==> config.mk <==
export PLATFORM = asap7
export DESIGN_NAME = cnn_layer_sequencer
export DESIGN_NICKNAME = d
export VERILOG_FILES = /design/src/rtl/cnn_layer_sequencer.sv
export SDC_FILE = /design/constraint.sdc
export NUM_CORES = 1
export LEC_CHECK = 0
export BUFFER_PORTS_ARGS = -buffer_cell BUFx2_ASAP7_75t_R
export CAP_MARGIN = 20
export CORE_ASPECT_RATIO = 1.25
export CORE_MARGIN = 1
export CORE_UTILIZATION = 59
export CORNER = TC
export DETAILED_ROUTE_END_ITERATION = 6
export GPL_TIMING_DRIVEN = 0
export PLACE_DENSITY_LB_ADDON = 0.08
export SETUP_SLACK_MARGIN = 30.0
export SLEW_MARGIN = 0
export SYNTH_ARGS = -nofsm -noshare
export SYNTH_HDL_FRONTEND = slang
export SYNTH_SLANG_ARGS = --single-unit
==> constraint.sdc <==
# times in ps, capacitances in fF
create_clock -name clk -period 600 [get_ports clk]
set_clock_uncertainty 5 [all_clocks]
set_input_delay 120 -clock clk [delete_from_list [all_inputs] [get_ports clk]]
set_output_delay 120 -clock clk [all_outputs]
set_load 2 [all_outputs]
==> src/rtl/cnn_layer_sequencer.sv <==
// Layer sequencer for the CNN datapath: launches each non-bypassed stage in index order
// through a start/done handshake, loops over a batch of images, and guards each stage with a watchdog.
module cnn_layer_sequencer #(
    parameter int unsigned NUM_STAGES = 8,
    parameter int unsigned BATCH_W    = 8,
    parameter int unsigned TIMEOUT_W  = 16,
    parameter int unsigned IDX_W      = (NUM_STAGES > 1) ? $clog2(NUM_STAGES) : 1
) (
    input  logic                  clk,
    input  logic                  rst,
    input  logic                  start,
    input  logic                  abort,
    input  logic [BATCH_W-1:0]    batch_count,
    input  logic [NUM_STAGES-1:0] stage_bypass,
    input  logic [TIMEOUT_W-1:0]  timeout_limit,
    input  logic [NUM_STAGES-1:0] stage_done,
    output logic [NUM_STAGES-1:0] stage_start,
    output logic [NUM_STAGES-1:0] stage_active,
    output logic [IDX_W-1:0]      stage_idx,
    output logic                  image_done,
    output logic                  busy,
    output logic                  done,
    output logic                  error,
    output logic [IDX_W-1:0]      err_stage
);

    typedef enum logic [2:0] {
        StIdle,
        StLaunch,
        StWait,
        StNext,
        StDone,
        StError
    } state_e;

    state_e                state_q, state_d;
    logic [IDX_W-1:0]      idx_q, idx_d;
    logic [IDX_W-1:0]      err_q, err_d;
    logic [BATCH_W-1:0]    images_q, images_d;
    logic [NUM_STAGES-1:0] bypass_q, bypass_d;
    logic [TIMEOUT_W-1:0]  limit_q, limit_d;
    logic [TIMEOUT_W-1:0]  wd_q, wd_d;

    // Returns {found, index} of the lowest non-bypassed stage at or above lo.
    function automatic logic [IDX_W:0] find_from(input logic [NUM_STAGES-1:0] byp, input int lo);
        logic [IDX_W:0] res;
        res = '0;
        for (int i = NUM_STAGES - 1; i >= 0; i--) begin
            if (!byp[i] && i >= lo) begin
                res = {1'b1, IDX_W'(i)};
            end
        end
        return res;
    endfunction

    logic [IDX_W:0] start_hit;
    logic [IDX_W:0] next_hit;
    logic [IDX_W:0] first_hit;

    always_comb begin
        start_hit = find_from(stage_bypass, 0);
        next_hit  = find_from(bypass_q, int'(idx_q) + 1);
        first_hit = find_from(bypass_q, 0);
    end

    always_ff @(posedge clk or posedge rst) begin
        if (rst) begin
            state_q  <= StIdle;
            idx_q    <= '0;
            err_q    <= '0;
            images_q <= '0;
            bypass_q <= '0;
            limit_q  <= '0;
            wd_q     <= '0;
        end else begin
            state_q  <= state_d;
            idx_q    <= idx_d;
            err_q    <= err_d;
            images_q <= images_d;
            bypass_q <= bypass_d;
            limit_q  <= limit_d;
            wd_q     <= wd_d;
        end
    end

    always_comb begin
        state_d  = state_q;
        idx_d    = idx_q;
        err_d    = err_q;
        images_d = images_q;
        bypass_d = bypass_q;
        limit_d  = limit_q;
        wd_d     = wd_q;

        if (abort) begin
            state_d = StIdle;
            idx_d   = '0;
            err_d   = '0;
        end else begin
            unique case (state_q)
                StIdle, StDone: begin
                    if (start) begin
                        bypass_d = stage_bypass;
                        limit_d  = timeout_limit;
                        images_d = (batch_count == '0) ? BATCH_W'(1) : batch_count;
                        if (start_hit[IDX_W]) begin
                            idx_d   = start_hit[IDX_W-1:0];
                            state_d = StLaunch;
                        end else begin
                            idx_d   = '0;
                            state_d = StDone;
                        end
                    end
                end
                StLaunch: begin
                    wd_d    = '0;
                    state_d = StWait;
                end
                StWait: begin
                    // Done on the expiry edge takes precedence over the timeout.
                    if (stage_done[idx_q]) begin
                        state_d = StNext;
                    end else if (limit_q != '0 && wd_q >= limit_q - TIMEOUT_W'(1)) begin
                        state_d = StError;
                        err_d   = idx_q;
                    end else if (wd_q != '1) begin
                        wd_d = wd_q + TIMEOUT_W'(1);
                    end
                end
                StNext: begin
                    if (next_hit[IDX_W]) begin
                        idx_d   = next_hit[IDX_W-1:0];
                        state_d = StLaunch;
                    end else begin
                        images_d = images_q - BATCH_W'(1);
                        if (images_q == BATCH_W'(1)) begin
                            state_d = StDone;
                        end else begin
                            idx_d   = first_hit[IDX_W-1:0];
                            state_d = StLaunch;
                        end
                    end
                end
                StError: begin
                    state_d = StError;
                end
                default: begin
                    state_d = StIdle;
                end
            endcase
        end
    end

    logic [NUM_STAGES-1:0] idx_onehot;

    always_comb begin
        idx_onehot   = NUM_STAGES'(1) << idx_q;
        stage_start  = (state_q == StLaunch) ? idx_onehot : '0;
        stage_active = (state_q == StLaunch || state_q == StWait) ? idx_onehot : '0;
        stage_idx    = idx_q;
        image_done   = (state_q == StNext) && !next_hit[IDX_W];
        busy         = (state_q == StLaunch) || (state_q == StWait) || (state_q == StNext);
        done         = (state_q == StDone);
        error        = (state_q == StError);
        err_stage    = (state_q == StError) ? err_q : '0;
    end

endmodule
==> asap7_excerpts/config.mk <==
# Excerpt of asap7/config.mk
# A value set with ?= is a default, which the design's own settings replace.
export DONT_USE_CELLS          = *x1p*_ASAP7* *xp*_ASAP7*
export DONT_USE_CELLS          += SDF* ICG*
export MIN_ROUTING_LAYER       ?= M2
export MIN_CLK_ROUTING_LAYER   ?= M4
export MAX_ROUTING_LAYER       ?= M7
==> asap7_excerpts/tech.lef <==
# Excerpt of asap7/lef/asap7_tech_1x_201209.lef
LAYER M1
  TYPE ROUTING ;
  DIRECTION VERTICAL ;
  PITCH 0.036 ;
  WIDTH 0.018 ;
END M1
LAYER M2
  TYPE ROUTING ;
  DIRECTION HORIZONTAL ;
  WIDTH 0.018 ;
  PITCH 0.045 0.036 ;
END M2
LAYER M3
  TYPE ROUTING ;
  DIRECTION VERTICAL ;
  PITCH 0.036 ;
  WIDTH 0.018 ;
END M3
LAYER M4
  TYPE ROUTING ;
  DIRECTION HORIZONTAL ;
  PITCH 0.048 ;
  WIDTH 0.024 ;
END M4
LAYER M5
  TYPE ROUTING ;
  DIRECTION VERTICAL ;
  PITCH 0.048 ;
  WIDTH 0.024 ;
END M5
LAYER M6
  TYPE ROUTING ;
  DIRECTION HORIZONTAL ;
  PITCH 0.064 ;
  WIDTH 0.032 ;
END M6
LAYER M7
  TYPE ROUTING ;
  DIRECTION VERTICAL ;
  PITCH 0.064 ;
  WIDTH 0.032 ;
  TYPE ROUTING ;
  DIRECTION VERTICAL ;
END M7
# Excerpt of asap7/lef/asap7sc7p5t_28_R_1x_220121a.lef
SITE asap7sc7p5t
  CLASS CORE ;
  SIZE 0.054 BY 0.270 ;
END asap7sc7p5t
==> asap7_excerpts/setRC.tcl <==
# Excerpt of asap7/setRC.tcl
# kohm/um and fF/um, for estimates until the routed wires are extracted.
set_layer_rc -layer M2 -resistance 4.62311E-02 -capacitance 1.84542E-01
set_layer_rc -layer M3 -resistance 3.63251E-02 -capacitance 1.53955E-01
set_layer_rc -layer M4 -resistance 2.03083E-02 -capacitance 1.89434E-01
set_layer_rc -layer M5 -resistance 1.93005E-02 -capacitance 1.71593E-01
set_layer_rc -layer M6 -resistance 1.18619E-02 -capacitance 1.76146E-01
set_layer_rc -layer M7 -resistance 1.25311E-02 -capacitance 1.47030E-01
set_wire_rc -signal -resistance 3.23151E-02 -capacitance 1.73323E-01
set_wire_rc -clock -resistance 5.13971E-02 -capacitance 1.44549E-01
==> asap7_excerpts/cells.lib <==
/* An excerpt, not the whole library; the values are those that the flow read. Cells: for some kinds
   of gate, the type with the most instances after synthesis (run 1). It also covers part of the
   worst setup path after layout (run 1). Delay tables are given for some arcs of that path, cut to
   the rows and columns near its slews and loads. Of an arc's conditions, only those that set its
   delay on the path are kept. Units and nominal conditions, the same in each file, are given once.
   Everything else is left out. */
/* asap7/lib/NLDM/asap7sc7p5t_AO_RVT_TT_nldm_211120.lib.gz */
library (asap7sc7p5t_AO_RVT_TT_nldm_211120) {
  delay_model : table_lookup;
  capacitive_load_unit (1,ff);
  leakage_power_unit : "1pW";
  time_unit : "1ps";
  voltage_unit : "1V";
  nom_temperature : 25;
  nom_voltage : 0.7;
  operating_conditions (PVT_0P7V_25C) {
    process : 1;
    temperature : 25;
    voltage : 0.7;
  }
  lu_table_template (delay_template_7x7_x1) {
    variable_1 : input_net_transition;
    variable_2 : total_output_net_capacitance;
  }
  cell (AO211x2_ASAP7_75t_R) {
    area : 0.23328;
    pin (Y) {
      direction : output;
      function : "(A1 * A2) + (B) + (C)";
      timing () {
        related_pin : "B";
        timing_sense : positive_unate;
        timing_type : combinational;
        when : "(A1 * !A2 * !C)";
        cell_rise (delay_template_7x7_x1) {
          index_1 ("10, 20, 40");
          index_2 ("1.44, 2.88, 5.76");
          values ( \
            "24.521, 28.1776, 34.5145", \
            "27.9248, 31.5754, 37.909", \
            "34.3342, 37.9832, 44.3515" \
          );
        }
      }
    }
    pin (A1) {
      direction : input;
      capacitance : 0.904652;
    }
    pin (A2) {
      direction : input;
      capacitance : 0.85239;
    }
    pin (B) {
      direction : input;
      capacitance : 0.820134;
    }
    pin (C) {
      direction : input;
      capacitance : 0.859869;
    }
  }
  cell (AO21x1_ASAP7_75t_R) {
    area : 0.08748;
    leakage_power () {
      value : 121.333;
    }
    pin (Y) {
      direction : output;
      function : "(A1 * A2) + (B)";
    }
    pin (A1) {
      direction : input;
      capacitance : 0.556025;
    }
    pin (A2) {
      direction : input;
      capacitance : 0.57002;
    }
    pin (B) {
      direction : input;
      capacitance : 0.570737;
    }
  }
}
/* asap7/lib/NLDM/asap7sc7p5t_INVBUF_RVT_TT_nldm_220122.lib.gz */
library (asap7sc7p5t_INVBUF_RVT_TT_nldm_211120) {
  cell (INVx1_ASAP7_75t_R) {
    area : 0.04374;
    leakage_power () {
      value : 51.1588;
    }
    pin (Y) {
      direction : output;
      function : "!A";
    }
    pin (A) {
      direction : input;
      capacitance : 0.619928;
    }
  }
}
/* asap7/lib/NLDM/asap7sc7p5t_OA_RVT_TT_nldm_211120.lib.gz */
library (asap7sc7p5t_OA_RVT_TT_nldm_211120) {
  lu_table_template (delay_template_7x7_x1) {
    variable_1 : input_net_transition;
    variable_2 : total_output_net_capacitance;
  }
  cell (OA21x2_ASAP7_75t_R) {
    area : 0.10206;
    leakage_power () {
      value : 177.822;
    }
    pin (Y) {
      direction : output;
      function : "(A1 * B) + (A2 * B)";
    }
    pin (A1) {
      direction : input;
      capacitance : 0.554684;
    }
    pin (A2) {
      direction : input;
      capacitance : 0.584891;
    }
    pin (B) {
      direction : input;
      capacitance : 0.572654;
    }
  }
  cell (OAI22x1_ASAP7_75t_R) {
    area : 0.1458;
    pin (Y) {
      direction : output;
      function : "(!A1 * !A2) + (!B1 * !B2)";
      timing () {
        related_pin : "B1";
        timing_sense : negative_unate;
        timing_type : combinational;
        when : "(A1 * A2 * !B2)";
        cell_rise (delay_template_7x7_x1) {
          index_1 ("20, 40");
          index_2 ("2.88, 5.76");
          values ( \
            "24.6691, 35.9012", \
            "29.8229, 41.0828" \
          );
        }
      }
    }
    pin (A1) {
      direction : input;
      capacitance : 1.07027;
    }
    pin (A2) {
      direction : input;
      capacitance : 1.2082;
    }
    pin (B1) {
      direction : input;
      capacitance : 0.978748;
    }
    pin (B2) {
      direction : input;
      capacitance : 1.12179;
    }
  }
}
/* asap7/lib/NLDM/asap7sc7p5t_SEQ_RVT_TT_nldm_220123.lib */
library (asap7sc7p5t_SEQ_RVT_TT_nldm_220123) {
  cell (DFFASRHQNx1_ASAP7_75t_R) {
    area : 0.37908;
    leakage_power () {
      value : 288.555;
    }
    pin (QN) {
      direction : output;
      function : "IQN";
    }
    pin (CLK) {
      direction : input;
      capacitance : 0.462899;
    }
    pin (D) {
      direction : input;
      capacitance : 0.561679;
    }
    pin (RESETN) {
      direction : input;
      capacitance : 0.73979;
    }
    pin (SETN) {
      direction : input;
      capacitance : 1.07945;
    }
    ff (IQN,IQNN) {
      clear : "!SETN";
      clocked_on : "CLK";
      next_state : "!D";
      preset : "!RESETN";
    }
  }
}
/* asap7/lib/NLDM/asap7sc7p5t_SIMPLE_RVT_TT_nldm_211120.lib.gz */
library (asap7sc7p5t_SIMPLE_RVT_TT_nldm_211120) {
  lu_table_template (delay_template_7x7_x1) {
    variable_1 : input_net_transition;
    variable_2 : total_output_net_capacitance;
  }
  cell (AND2x4_ASAP7_75t_R) {
    area : 0.1458;
    pin (Y) {
      direction : output;
      function : "(A * B)";
      timing () {
        related_pin : "A";
        timing_sense : positive_unate;
        timing_type : combinational;
        cell_rise (delay_template_7x7_x1) {
          index_1 ("10, 20, 40");
          index_2 ("2.88, 5.76");
          values ( \
            "20.2724, 23.8726", \
            "22.5396, 26.1256", \
            "26.273, 29.9718" \
          );
        }
      }
    }
    pin (A) {
      direction : input;
      capacitance : 1.02282;
    }
    pin (B) {
      direction : input;
      capacitance : 0.986417;
    }
  }
  cell (OR4x1_ASAP7_75t_R) {
    area : 0.10206;
    pin (Y) {
      direction : output;
      function : "(A) + (B) + (C) + (D)";
      timing () {
        related_pin : "C";
        timing_sense : positive_unate;
        timing_type : combinational;
        cell_fall (delay_template_7x7_x1) {
          index_1 ("10, 20, 40");
          index_2 ("2.88, 5.76, 11.52");
          values ( \
            "47.6996, 58.7343, 78.4318", \
            "49.7185, 60.7637, 80.4681", \
            "53.553, 64.5761, 84.3151" \
          );
        }
      }
    }
    pin (A) {
      direction : input;
      capacitance : 0.596175;
    }
    pin (B) {
      direction : input;
      capacitance : 0.551855;
    }
    pin (C) {
      direction : input;
      capacitance : 0.547777;
    }
    pin (D) {
      direction : input;
      capacitance : 0.567232;
    }
  }
}
# [Word-level counts from Yosys, hierarchy flattened]
# Index checks and enable logic that the tools add are counted.
[word_totals] register_bits=57 inputBits=44 output_inout_bits=26 wordCells=130
[op_classes] n_addsub=4 n_lt_le_gt_ge=10 n_eq_ne=16 n_shift=1 mux=55 n_bitwise=1 n_reduce_logical=36
[ops] operator="3-bit two-way mux" count=25
[ops] operator="4-bit two-way mux" count=16
[ops] operator="16-bit two-way mux" count=3
[ops] operator="8-bit two-way mux" count=5
[ops] operator="16-bit case mux with 2 select lines" count=1
[ops] operator="16-bit by 1-bit adder with 16-bit output (second input constant)" count=1
[ops] operator="16-bit greater-or-equal comparator" count=1
[ops] operator="3-bit by 4-bit greater-or-equal comparator with 1-bit output (first input constant)" count=4
[ops] operator="16-bit != test (second input constant)" count=1
[ops] operator="8-bit case mux with 2 select lines" count=1
[ops] operator="16-bit nonzero test" count=1
[ops] operator="16-bit by 1-bit subtractor with 16-bit output (second input constant)" count=1
[ops] operator="3-bit case mux with 5 select lines" count=1
[ops] operator="2-bit != test (second input constant)" count=6
[ops] operator="1-bit logical AND" count=10
[ops] operator="1-bit zero test" count=9
[ops] operator="3-bit AND reduction" count=3
[ops] operator="8-bit by 1-bit equality test with 1-bit output (second input constant)" count=1
[ops] operator="1-bit by 4-bit greater-or-equal comparator with 1-bit output (first input constant)" count=2
[ops] operator="2-bit by 4-bit greater-or-equal comparator with 1-bit output (first input constant)" count=2
[ops] operator="8-bit zero test" count=1
[ops] operator="4-bit != test (second input constant)" count=2
[ops] operator="2-bit nonzero test" count=4
[ops] operator="1-bit by 3-bit left shift with 8-bit output (first input constant)" count=1
[ops] operator="18 further kinds" count=21

# [Depth between registers and ports, before layout]
# Gate-level depths: netlist (run 1).
[logic_depth] depth_word=14 ltp_mapped=13 mapped_depth_nobuf=10

# [Worst setup path before layout (run 1)]
# No wires, ideal clock.
[synth_timing] path_type="reg-to-reg" start="reg wd_q[0]" end="reg wd_q[9]" arrival_ps=431.4 slack_ps=141.9 stages_incl_launch_ff=11 n_path_buf=1 period_less_slack_ps=458.1 path_cell_list="DFFASRHQNx1 OR4x1 OR4x2 OR4x1 OR3x1 OAI22x1 AO211x2 AO211x2 AND2x4 BUFx2 AO221x1"
[synth_via] elab_chain_len=5
[synth_lines] element="start: declaration" line_no="42" text="logic [TIMEOUT_W-1:0] wd_q, wd_d;"
[synth_lines] element="start signal: assignment" line_no="82" text="wd_q <= wd_d;"
[synth_lines] element="16-bit by 1-bit adder with 16-bit output" line_no="127" text="wd_d = wd_q + TIMEOUT_W'(1);"
[synth_lines] element="16-bit two-way mux" line_no="126" text="end else if (wd_q != '1) begin"
[synth_lines] element="16-bit two-way mux" line_no="123" text="end else if (limit_q != '0 && wd_q >= limit_q - TIMEOUT_W'(1)) begin"
[synth_lines] element="16-bit two-way mux" line_no="121" text="if (stage_done[idx_q]) begin"
[synth_lines] element="16-bit case mux with 2 select lines" line_no="100" text="unique case (state_q)"
# Several ways; a longest one is shown, not always the timed one. The select of a mux whose other input is x is not followed.
# A chain may end at the register's enable or synchronous reset.

# [Worst setup path after layout (run 1)]
[layout_timing] start="reg wd_q[0]" end="reg wd_q[1]"
# The elaborated chain is that of the path after synthesis.

# [The excerpt's cells in the synthesized netlist (run 1)]
[synth_cells_by_type] cell_type="DFFASRHQNx1" count=57 total_area_um2=21.608
[synth_cells_by_type] cell_type="INVx1" count=53 total_area_um2=2.318
[synth_cells_by_type] cell_type="AO21x1" count=50 total_area_um2=4.374
[synth_cells_by_type] cell_type="OA21x2" count=43 total_area_um2=4.389
[synth_cells_by_type] cell_type="OR4x1" count=8 total_area_um2=0.816
[synth_cells_by_type] cell_type="AO211x2" count=3 total_area_um2=0.700
[synth_cells_by_type] cell_type="OAI22x1" count=2 total_area_um2=0.292
[synth_cells_by_type] cell_type="AND2x4" count=1 total_area_um2=0.146
[synth_cells_by_type] cell_type="other types (33)" count=294 total_area_um2=30.808
[synth_cells_by_type] cell_type="total" count=511 total_area_um2=65.450

# [Slew, load and delay along the final worst setup path (run 1)]
# Loads are pin plus wire capacitance. Wire resistance can move a delay away from a plain table lookup.
[layout_path_start] path_type="reg-to-reg" launch_clk_at_ps=61.4
[layout_arcs] cell_type="DFFASRHQNx1" arc="CLK->QN" edges="rise->fall" input_wire_delay_ps=0.0 input_slew_ps=20.5 fanout=6 output_load_fF=4.62 cell_delay_ps=80.4 t_out_ps=141.7
[layout_arcs] cell_type="OR4x1" arc="A->Y" edges="fall->fall" input_wire_delay_ps=0.3 input_slew_ps=52.0 fanout=5 output_load_fF=3.79 cell_delay_ps=57.2 t_out_ps=199.3
[layout_arcs] cell_type="OR4x2" arc="D->Y" edges="fall->fall" input_wire_delay_ps=0.5 input_slew_ps=36.8 fanout=7 output_load_fF=5.00 cell_delay_ps=61.1 t_out_ps=260.9
[layout_arcs] cell_type="OR4x1" arc="C->Y" edges="fall->fall" input_wire_delay_ps=0.4 input_slew_ps=31.6 fanout=4 output_load_fF=3.77 cell_delay_ps=54.8 t_out_ps=316.1
[layout_arcs] cell_type="OR3x1" arc="C->Y" edges="fall->fall" input_wire_delay_ps=1.1 input_slew_ps=37.3 fanout=3 output_load_fF=2.50 cell_delay_ps=42.2 t_out_ps=359.4
[layout_arcs] cell_type="OAI22x1" arc="B1->Y" edges="fall->rise" input_wire_delay_ps=0.3 input_slew_ps=25.1 fanout=4 output_load_fF=3.30 cell_delay_ps=27.5 t_out_ps=387.2
[layout_arcs] cell_type="AO211x2" arc="C->Y" edges="rise->rise" input_wire_delay_ps=0.3 input_slew_ps=44.8 fanout=1 output_load_fF=0.97 cell_delay_ps=32.3 t_out_ps=419.9
[layout_arcs] cell_type="AO211x2" arc="B->Y" edges="rise->rise" input_wire_delay_ps=0.1 input_slew_ps=11.2 fanout=2 output_load_fF=2.03 cell_delay_ps=26.3 t_out_ps=446.3
[layout_arcs] cell_type="AND2x4" arc="A->Y" edges="rise->rise" input_wire_delay_ps=0.2 input_slew_ps=15.9 fanout=6 output_load_fF=5.54 cell_delay_ps=24.5 t_out_ps=471.0
[layout_arcs] cell_type="NOR2x2" arc="B->Y" edges="rise->fall" input_wire_delay_ps=1.1 input_slew_ps=18.1 fanout=6 output_load_fF=5.30 cell_delay_ps=18.3 t_out_ps=490.4
[layout_arcs] cell_type="BUFx6f" arc="A->Y" edges="fall->fall" input_wire_delay_ps=0.6 input_slew_ps=34.3 fanout=10 output_load_fF=7.11 cell_delay_ps=28.2 t_out_ps=519.1
[layout_arcs] cell_type="AO221x1" arc="B1->Y" edges="fall->fall" input_wire_delay_ps=1.0 input_slew_ps=14.8 fanout=1 output_load_fF=1.00 cell_delay_ps=30.8 t_out_ps=550.9
[layout_capture] arrival_ps=551.1 required_time_ps=651.0 slack_ps=100.0

==> impl_metrics.py, run 1 <==
metrics = {
    "grt": {
        "track_usage": 0.1110,
        "grt.overflow.total": 0,
        "grt_pass1_wl_um": 2311,
        "first_global_vias": 5065,
        "grt_max_degree": 33,
    },
    "route": {
        "drt_iter0_markers": 150,
        "wl_m3_um": 796,
        "wl_per_cell_um": 1.940,
        "drc": 0,
        "vias_per_cell": 7.258,
        "m2_length_um": 452,
        "ant_nets": 0,
        "route.vias.total": 5349,
        "wl_m4_um": 124,
        "drt-total-wl_um": 1430,
        "firstDrtPassIters": 4,
    },
    "timing": {
        "worst_pin_slew_ps": 120.4,
        "finalSetupViolCount": 0,
        "hold_violations": 0,
        "maxSlewHeadroom": 0.6237,
        "fmax_mhz": 2000,
        "fin_ws_ps": 99.98,
        "setup_tns_ps": 0,
        "finalCritPeriodShare": 0.8334,
        "drv_slew": 0,
        "grt_setup_unrepaired": "false",
        "finalCriticalPeriod_ps": 500.0,
    },
    "synthesis": {
        "synth_warnings": 1,
        "syn_avg_cell_area_um2": 0.1281,
        "synth_ff_type": "DFFASRHQNx1",
        "synthArstFlopShare": 1.000,
        "syn_area_um2": 65.45,
        "ys_seq_elements": 57,
        "synth_cell_types": 41,
        "yosysSeqAreaShare": 0.3301,
        "synth_cells": 511,
    },
    "placement": {
        "routabilityCongestion": 0.5873,
        "port_buffers": 68,
        "hpwl_um": 1121,
        "place_ws_ps": 107.4,
        "dp.cells": 722,
    },
    "layout": {
        "syn2layout_area_growth_pct": 18.80,
        "nets": 691,
        "antenna_cells": 0,
        "final_cells": 737,
        "drive_above_1_share": 0.3564,
    },
    "power_and_ir_drop": {
        "p_leak_nw": 59.78,
        "max-vdd-ir-drop_mv": 3.458,
        "power_density_nw_per_um2": 7543,
    },
    "clock_network": {
        "postCtsResizedCells": 0,
        "cts_buffers": 9,
        "h-tree-depth": 3,
        "cts_setup_buffers": 0,
        "path_clk_slew_ps": 21,
        "clock_path_buffers": 2,
        "clock-root-buffer": "BUFx4",
        "cts_tree": "built",
        "clock-sinks": 57,
        "clk_latency_ps": 62,
        "postCtsHoldBufs": 0,
    },
    "worst_setup_path": {
        "critical_path_required_ps": 651,
        "crit_type": "register to register",
        "endpoint_kind": "register",
        "startpoint_type": "register",
        "worstPathArrival_ps": 551,
        "cp_max_fo": 10,
    },
    "run": {
        "max_cap_viol_count": 0,
    },
    "floorplanning": {
        "die_width_um": 11.42,
        "die_area_um2": 157.3,
        "fp.dieH_um": 13.78,
        "core_area_um2": 108.5,
        "ios": 70,
        "rows": 43,
        "initial_utilization": 0.6034,
    },
    "status": {
        "outcome": "completed",
    },
    "hold_path": {
        "hold_class": "register to register",
    },
}
## worst max-delay path, cell delays in order (launching register included)
cell	delay, ps
DFFASRHQNx1	80
OR4x1	57
OR4x2	61
OR4x1	55
OR3x1	42
OAI22x1	28
AO211x2	32
AO211x2	26
AND2x4	25
NOR2x2	18
BUFx6f	28
AO221x1	31
## kinds of logic after synthesis
logic type      after synthesis  share of synthesized area
buf+inv                      81                    0.07062
simple gates                192                     0.2753
compound gates              159                     0.2727
fa+ha+maj                     3                   0.006015
xor+xnor                     18                    0.04455
flops                        57                     0.3301
other cells                   1                  0.0006683
## stage by stage
stage                 util  cell area [um2]  total power (W)  hold WS, ps
floorplan                -            67.90        0.0004380        68.21
global placement    0.6949            75.36        0.0004763        73.25
detailed placement  0.6979            75.70        0.0004804        73.07
CTS                 0.7169            77.76        0.0005853        73.49
global route        0.7169            77.76        0.0006063        71.69
finish              0.7169            77.76        0.0005865        73.41
## layout by cell type (no fill, tap or decap), types with 25 or more instances in the layout
| cell type | Yosys | routed |
|---|---|---|
| AND2x2 | 25 | 25 |
| AND3x1 | 38 | 38 |
| AO21x1 | 50 | 50 |
| BUFx2 | 22 | 90 |
| DFFASRHQNx1 | 57 | 57 |
| INVx1 | 53 | 52 |
| NAND2x1 | 43 | 43 |
| NOR2x1 | 26 | 26 |
| OA21x2 | 43 | 43 |
| TIEHIx1 | 1 | 57 |
## registers in the layout (all words and copies together), names as in the netlist
signal,cells
state_q,3
images_q,8
limit_q,16
bypass_q,8
wd_q,16
err_q,3
stage_idx,3
## synthesized netlist by cell type (2+ instances only)
cell type	count	area share
DFFASRHQNx1	57	0.33
INVx1	53	0.035
AO21x1	50	0.067
NAND2x1	43	0.057
OA21x2	43	0.067
AND3x1	38	0.051
NOR2x1	26	0.035
AND2x2	25	0.033
BUFx2	22	0.025
AO221x1	15	0.033
OR3x1	14	0.019
OA211x2	12	0.021
AND4x1	11	0.017
XNOR2x2	11	0.027
AND5x1	9	0.016
AOI21x1	9	0.016
OAI21x1	9	0.016
OR4x1	8	0.012
OR2x2	7	0.0094
AO22x1	5	0.010
XOR2x2	5	0.012
AO211x2	3	0.011
AO32x1	3	0.0053
AOI211x1	3	0.0080
BUFx3	3	0.0040
BUFx6f	3	0.0067
MAJx2	3	0.0060
OR5x1	3	0.0053
AO222x2	2	0.0053
NAND3x1	2	0.0049
OA22x2	2	0.0045
OAI22x1	2	0.0045
XNOR2x1	2	0.0053
## final cells by class
class	instances	area [um2]
buffer	28	2.304
clock buffer	15	2.056
fill	598	30.71
inverter	53	2.333
multi-input combinational	372	39.18
sequential	57	21.61
tap	86	2.508
tie	57	2.493
timing repair buffer	69	5.278
## report_power, final
part	total, W	switching, W	internal [W]
sequential	0.000194	0.0000480	0.000146
combinational	0.000287	0.000143	0.000145
clock	0.000105	0.0000412	0.0000642
## final timing paths
kind / startpoint / end / slack [ps] / cells after the start
setup / recovery: wd_q[0] / wd_q[1] / 100 / 11
hold / removal: images_q[2] / images_q[2] / 73 / 2
setup reg to reg: wd_q[0] / wd_q[1] / 100 / 11
hold reg to reg: images_q[2] / images_q[2] / 73 / 2
max in group asynchronous: rst / err_q[2] / 430 / 3
min in group asynchronous: rst / bypass_q[6] / 78 / 2
## per-layer routing
layer  up-vias  part of all wire  track usage
M4          69             0.087      0.02601
M7           -                 0            0
M2        2900              0.32       0.2200
M1        2033                 -            -
M3         347              0.56       0.2525
M5           0             0.040      0.03735
M6           0                 0            0
Power figures use the tool's default switching activity.
==> run 2, diff against run 1 <==
- ABC_AREA: default -> 1
- CORE_UTILIZATION: 59 -> 54
- clock period: 600 -> 430 ps (I/O delays scaled with it)
==> run 2 against run 1 <==
Compared with the run above:
- the flow now finishes with violations (setup timing)
- sequential share of layout area fell by 4.0 points
- design area rose by 17%
- critical path type unchanged
- largest cell class unchanged
- synthesized cell count rose by 19%
- highest routed layer unchanged
==> impl_metrics.py, run 2 <==
metrics = {
    "route": {
        "firstDrtPassIters": 4,
        "drt_iter0_markers": 101,
        "drc": 0,
        "ant_nets": 0,
        "drt-total-wl_um": 1565,
        "wl_per_cell_um": 1.760,
        "route.vias.total": 5765,
        "vias_per_cell": 6.485,
    },
    "worst_setup_path": {
        "critPathBufInv": 2,
        "endpoint_kind": "register",
        "r2r-start": "limit_q[5]",
        "r2r_cells": 17,
        "crit_top_cell": "NAND2x2",
        "startpoint_type": "register",
        "crit_chain": "BUFx3 > NAND2x2 > NOR2x1 > NAND2x1 > NOR2x2 > XOR2x2 > NAND2x2 > AND2x4 > NAND2x2 > NOR2x2 > NAND2x1 > NAND2x1 > OAI21x1 > AOI21x1 > BUFx12 > NAND2x2 > NAND2x2",
        "critPathSlowestCell": "DFFASRHQNx1",
        "crit_type": "register to register",
        "r2r-end": "wd_q[5]",
        "cp_top_family": "simple AND/OR/NAND/NOR gates",
        "worstPathArrival_ps": 481,
        "cp_max_fo": 5,
        "reg2reg_slack_ps": -12,
        "critical_path_required_ps": 469,
        "slowest_delay_ps": 57,
    },
    "clock_network": {
        "cts_buffers": 9,
        "clock-root-buffer": "BUFx4",
        "clock-sinks": 57,
        "path_clk_slew_ps": 21,
        "h-tree-depth": 3,
        "postCtsHoldBufs": 0,
        "clock_path_buffers": 2,
        "cts_tree": "built",
        "clk_latency_ps": 62,
    },
    "synthesis": {
        "ys_seq_elements": 57,
        "yosys-top-cells-area": "DFFASRHQNx1, NAND2x1, NOR2x1",
        "synth_cell_types": 32,
        "yosysSeqAreaShare": 0.2954,
        "synth_cells": 608,
        "synth_most_common_cell": "NAND2x1",
        "synth_ff_type": "DFFASRHQNx1",
        "synth_top_cells_by_count": "NAND2x1, INVx1, DFFASRHQNx1, NOR2x1, AND3x1",
        "synth_top_cell_by_area": "DFFASRHQNx1",
        "syn_avg_cell_area_um2": 0.1203,
        "synth_warnings": 1,
        "netlist.area_leader.share": 0.2954,
        "syn_area_um2": 73.15,
        "synthArstFlopShare": 1.000,
    },
    "floorplanning": {
        "core_area_um2": 131.6,
        "die_width_um": 12.41,
        "ios": 70,
        "fp.dieH_um": 15.01,
        "initial_utilization": 0.5560,
        "die_area_um2": 186.3,
        "rows": 47,
    },
    "placement": {
        "port_buffers": 69,
        "dp.cells": 828,
        "hpwl_um": 1207,
        "routabilityCongestion": 0.5477,
        "place_area_um2": 83.72,
    },
    "timing": {
        "finalCritPeriodShare": 1.028,
        "worst_pin_slew_ps": 135.8,
        "finalSetupViolCount": 16,
        "holdWs_ps": 40.09,
        "setup_tns_ps": -101.5,
        "drv_slew": 0,
        "finalCriticalPeriod_ps": 442.1,
        "fin_ws_ps": -12.13,
        "fmax_mhz": 2262,
        "maxSlewHeadroom": 0.5755,
        "hold_violations": 0,
        "grt_setup_unrepaired": "true",
    },
    "layout": {
        "final_cell_mix": "NAND2x1, INVx1, BUFx2",
        "fillers": 763,
        "final_common_cell": "NAND2x1",
        "antenna_cells": 0,
        "design_area_um2": 90.88,
        "reg_top3": "limit_q (16), wd_q (16)",
        "syn2layout_area_growth_pct": 24.24,
        "nets": 836,
        "final_cells": 889,
        "drive_above_1_share": 0.3396,
    },
    "hold_path": {
        "hold_path_end": "limit_q[2]",
        "hold_depth": 2,
        "hold_path_startpoint": "timeout_limit[2]",
        "hold_class": "input pin to register",
    },
    "power_and_ir_drop": {
        "max-vdd-ir-drop_mv": 4.055,
        "p_leak_nw": 72.84,
        "power_density_nw_per_um2": 8748,
    },
    "run": {
        "max_cap_viol_count": 0,
    },
    "status": {
        "failed_checks": "setup timing",
        "outcome": "complete, but fails checks",
    },
    "grt": {
        "track_usage": 0.1048,
        "grt_pass1_wl_um": 2545,
        "grt.overflow.total": 0,
        "first_global_vias": 5537,
        "grt_max_degree": 30,
    },
}
run 2: metrics by stage:
step / setup WS, ps / total power, W / utilization
5_1_grt: -23.83 / 0.0008233 / 0.6907
4_1_cts: -13.35 / 0.0007720 / 0.6781
2_1_floorplan: -28.44 / 0.0005570 / -
6_report: -12.13 / 0.0007950 / 0.6907
3_5_place_dp: -69.35 / 0.0006078 / 0.6363
3_3_place_gp: -63.48 / 0.0006016 / 0.6338
run 2: what timing repair did:
| item | in CTS | in global routing |
|---|---|---|
| cloned | 1 | 0 |
| setup endpoints to repair | 31 | 34 |
| pin swaps | 27 | 14 |
| setup buffers | 30 | 16 |
| resized for setup | 24 | 6 |
run 2: worst max path at each step:
stage,slack (ps),cells past startpoint,from,end
after global placement,-63,16,limit_q[1],wd_q[2]
final,-12,17,limit_q[5],wd_q[5]
after global routing,-24,17,limit_q[5],wd_q[5]
after floorplan,-28,16,limit_q[1],wd_q[15]
after detailed placement,-69,15,limit_q[1],wd_q[0]
after CTS,-13,16,limit_q[0],wd_q[5]
run 2: final cells by class:
| cell class | count | area [um2] | share of cell area |
|---|---|---|---|
| Multi-Input combinational cell | 440 | 46.69 | 0.5137 |
| Sequential cell | 57 | 21.61 | 0.2378 |
| Timing Repair Buffer | 117 | 9.594 | 0.1056 |
| Inverter | 91 | 4.126 | 0.04540 |
| Tap cell | 94 | 2.741 | 0.03016 |
| Tie cell | 57 | 2.493 | 0.02743 |
| Buffer | 19 | 1.866 | 0.02054 |
| Clock buffer | 13 | 1.677 | 0.01845 |
| Clock inverter | 1 | 0.08748 | 0.0009626 |
run 2: layer usage:
metal | track usage | routed length (um) | share of wire
M7 | 0 | 0 | 0
M5 | 0.02482 | 34 | 0.022
M3 | 0.2364 | 867 | 0.55
M2 | 0.2154 | 515 | 0.33
M4 | 0.02822 | 149 | 0.095
M6 | 0 | 0 | 0
run 2: cells by family after synthesis:
family	synth area share
flip-flops	0.2954
XOR/XNOR	0.01973
buffers and inverters	0.08033
AND/OR/NAND/NOR	0.3996
AO/OA/AOI/OAI	0.2043
other	0.0005980
run 2: power breakdown:
group	internal (W)	switching [W]
Sequential	0.000187	0.0000449
Clock	0.0000734	0.0000582
Combinational	0.000194	0.000238
==> run 3, diff against run 2 <==
- GPL_TIMING_DRIVEN: 0 -> default
==> run 3 against run 2 <==
Compared with the run above:
- the run now ends clean
- non-clock buffer count is 3 lower
- design area down 1.3%
- first-iteration DRC count down 21%
- global-route usage decreased by 0.23 points
- routed wire length is 2.7% lower
- via count is 1.6% lower
- register-to-register slack improved by 14 ps
- combinational power shrank 4.6%
- die area stayed put
- critical endpoint is now wd_q[7]
- highest routed layer unchanged
==> impl_metrics.py, run 3 (synthesis gave the netlist of run 2 again) <==
metrics = {
    "status": {
        "outcome": "completed",
    },
    "floorplanning": {
        "initial_utilization": 0.5560,
        "rows": 47,
        "die_width_um": 12.41,
        "core_area_um2": 131.6,
        "fp.dieH_um": 15.01,
        "ios": 70,
        "die_area_um2": 186.3,
    },
    "timing": {
        "worst_pin_slew_ps": 150.5,
        "hold_violations": 0,
        "grt_setup_unrepaired": "true",
        "fmax_mhz": 2336,
        "finalCriticalPeriod_ps": 428.0,
        "drv_slew": 0,
        "holdWs_ps": 30.70,
        "maxSlewHeadroom": 0.5296,
        "finalCritPeriodShare": 0.9954,
        "fin_ws_ps": 1.957,
        "finalSetupViolCount": 0,
    },
    "layout": {
        "regArea_um2": 21.61,
        "reg_top3": "limit_q (16), wd_q (16)",
        "nets": 833,
        "drive_above_1_share": 0.3262,
        "final_common_cell": "NAND2x1",
        "fillers": 770,
        "antenna_cells": 0,
        "final_cell_mix": "NAND2x1, INVx1, BUFx2",
        "multi_input_area_um2": 46.15,
        "fin_util": 0.6817,
        "design_area_um2": 89.70,
        "syn2layout_area_growth_pct": 22.62,
    },
    "grt": {
        "grt_max_degree": 49,
        "first_global_vias": 5571,
        "track_usage": 0.1026,
        "grt.overflow.total": 0,
        "grt_pass1_wl_um": 2500,
    },
    "route": {
        "drt_iter0_markers": 80,
        "route.vias.total": 5674,
        "ant_nets": 0,
        "vias_per_cell": 6.390,
        "firstDrtPassIters": 3,
        "drt-total-wl_um": 1522,
        "drc": 0,
        "wl_per_cell_um": 1.714,
    },
    "clock_network": {
        "cts_buffers": 9,
        "clk_latency_ps": 62,
        "clock_path_buffers": 2,
        "clock-root-buffer": "BUFx4",
        "path_clk_slew_ps": 22,
        "clock-sinks": 57,
        "h-tree-depth": 3,
        "postCtsHoldBufs": 0,
        "cts_tree": "built",
    },
    "power_and_ir_drop": {
        "p_leak_nw": 71.69,
        "max-vdd-ir-drop_mv": 2.996,
        "power_density_nw_per_um2": 8555,
        "power.total_w": 0.0007674,
    },
    "placement": {
        "routabilityCongestion": 0.5834,
        "hpwl_um": 1213,
        "port_buffers": 69,
        "place_area_um2": 85.12,
        "place_ws_ps": 4.313,
    },
    "worst_setup_path": {
        "cp_max_fo": 8,
        "startpoint_type": "register",
        "r2r_cells": 16,
        "critical_path_required_ps": 469,
        "endpoint_kind": "register",
        "crit_type": "register to register",
        "worstPathArrival_ps": 468,
        "reg2reg_slack_ps": 2,
    },
    "hold_path": {
        "hold_class": "input pin to async pin",
    },
    "run": {
        "max_cap_viol_count": 0,
    },
}
run 3: changes by cell type in the layout (fill, tap and decap cells not counted), moves of 2 or more:
cell     change
BUFx3       +11
BUFx4f       -3
NAND2x1      +7
BUFx2        -9
NOR2x1       +2
NAND2x2      -7
NOR2x2       -2
INVx3        +2
run 3: layout make-up:
type | instances | share of cell area
Sequential cell | 57 | 0.2409
Inverter | 91 | 0.04568
Timing Repair Buffer | 133 | 0.1219
Tie cell | 57 | 0.02780
Tap cell | 94 | 0.03056
Clock inverter | 4 | 0.003414
Multi-Input combinational cell | 440 | 0.5145
Clock buffer | 12 | 0.01528
run 3: critical path, stage by stage, from the launching register on:
cell and delay, ps:
DFFASRHQNx1 71, NAND2x2 27, NOR2x2 26, NAND2x1 25
NOR2x1 20, NAND2x1 16, NAND2x1 15, XOR2x2 36
NAND2x1 14, NOR2x1 23, NAND2x1 14, NOR2x1 14
OAI21x1 14, AOI21x1 26, BUFx6f 34, NAND2x2 14
NAND2x2 13
run 3: stage by stage:
stage	setup TNS (ps)	cells
5_1_grt	-173.3	888
4_1_cts	0	879
3_3_place_gp	0	847
3_5_place_dp	0	847
2_1_floorplan	-302.6	664
6_report	0	888
run 3: power breakdown:
part           total, W  internal (W)  switching (W)
combinational  0.000412      0.000186       0.000226
sequential     0.000232      0.000186      0.0000456
clock          0.000123     0.0000610      0.0000620
total          0.000767      0.000433       0.000334
run 3: layer usage:
layer | track usage | share of wire | wire length [um] | up-vias
M3 | 0.2269 | 0.55 | 838 | 264
M6 | 0 | 0 | 0 | 0
M1 | - | - | - | 2284
M5 | 0.02656 | 0.023 | 35 | 0
M7 | 0 | 0 | 0 | -
M4 | 0.03235 | 0.090 | 137 | 43
M2 | 0.2099 | 0.34 | 510 | 3083
run 3: path summary, 6_finish.rpt:
kind                              startpoint     endpoint
setup / recovery                  limit_q[3]      wd_q[7]
hold / removal                           rst  limit_q[15]
setup reg to reg                  limit_q[3]      wd_q[7]
hold reg to reg                     err_q[1]     err_q[1]
max in group asynchronous                rst     wd_q[10]
min in group clk           timeout_limit[15]  limit_q[15]
run 3: repair_timing:
item,in CTS,in global routing
setup buffers,16,9
pin swaps,15,9
gates resized for setup,13,4
endpoints found under the setup margin,30,31
hold endpoints to repair,0,0
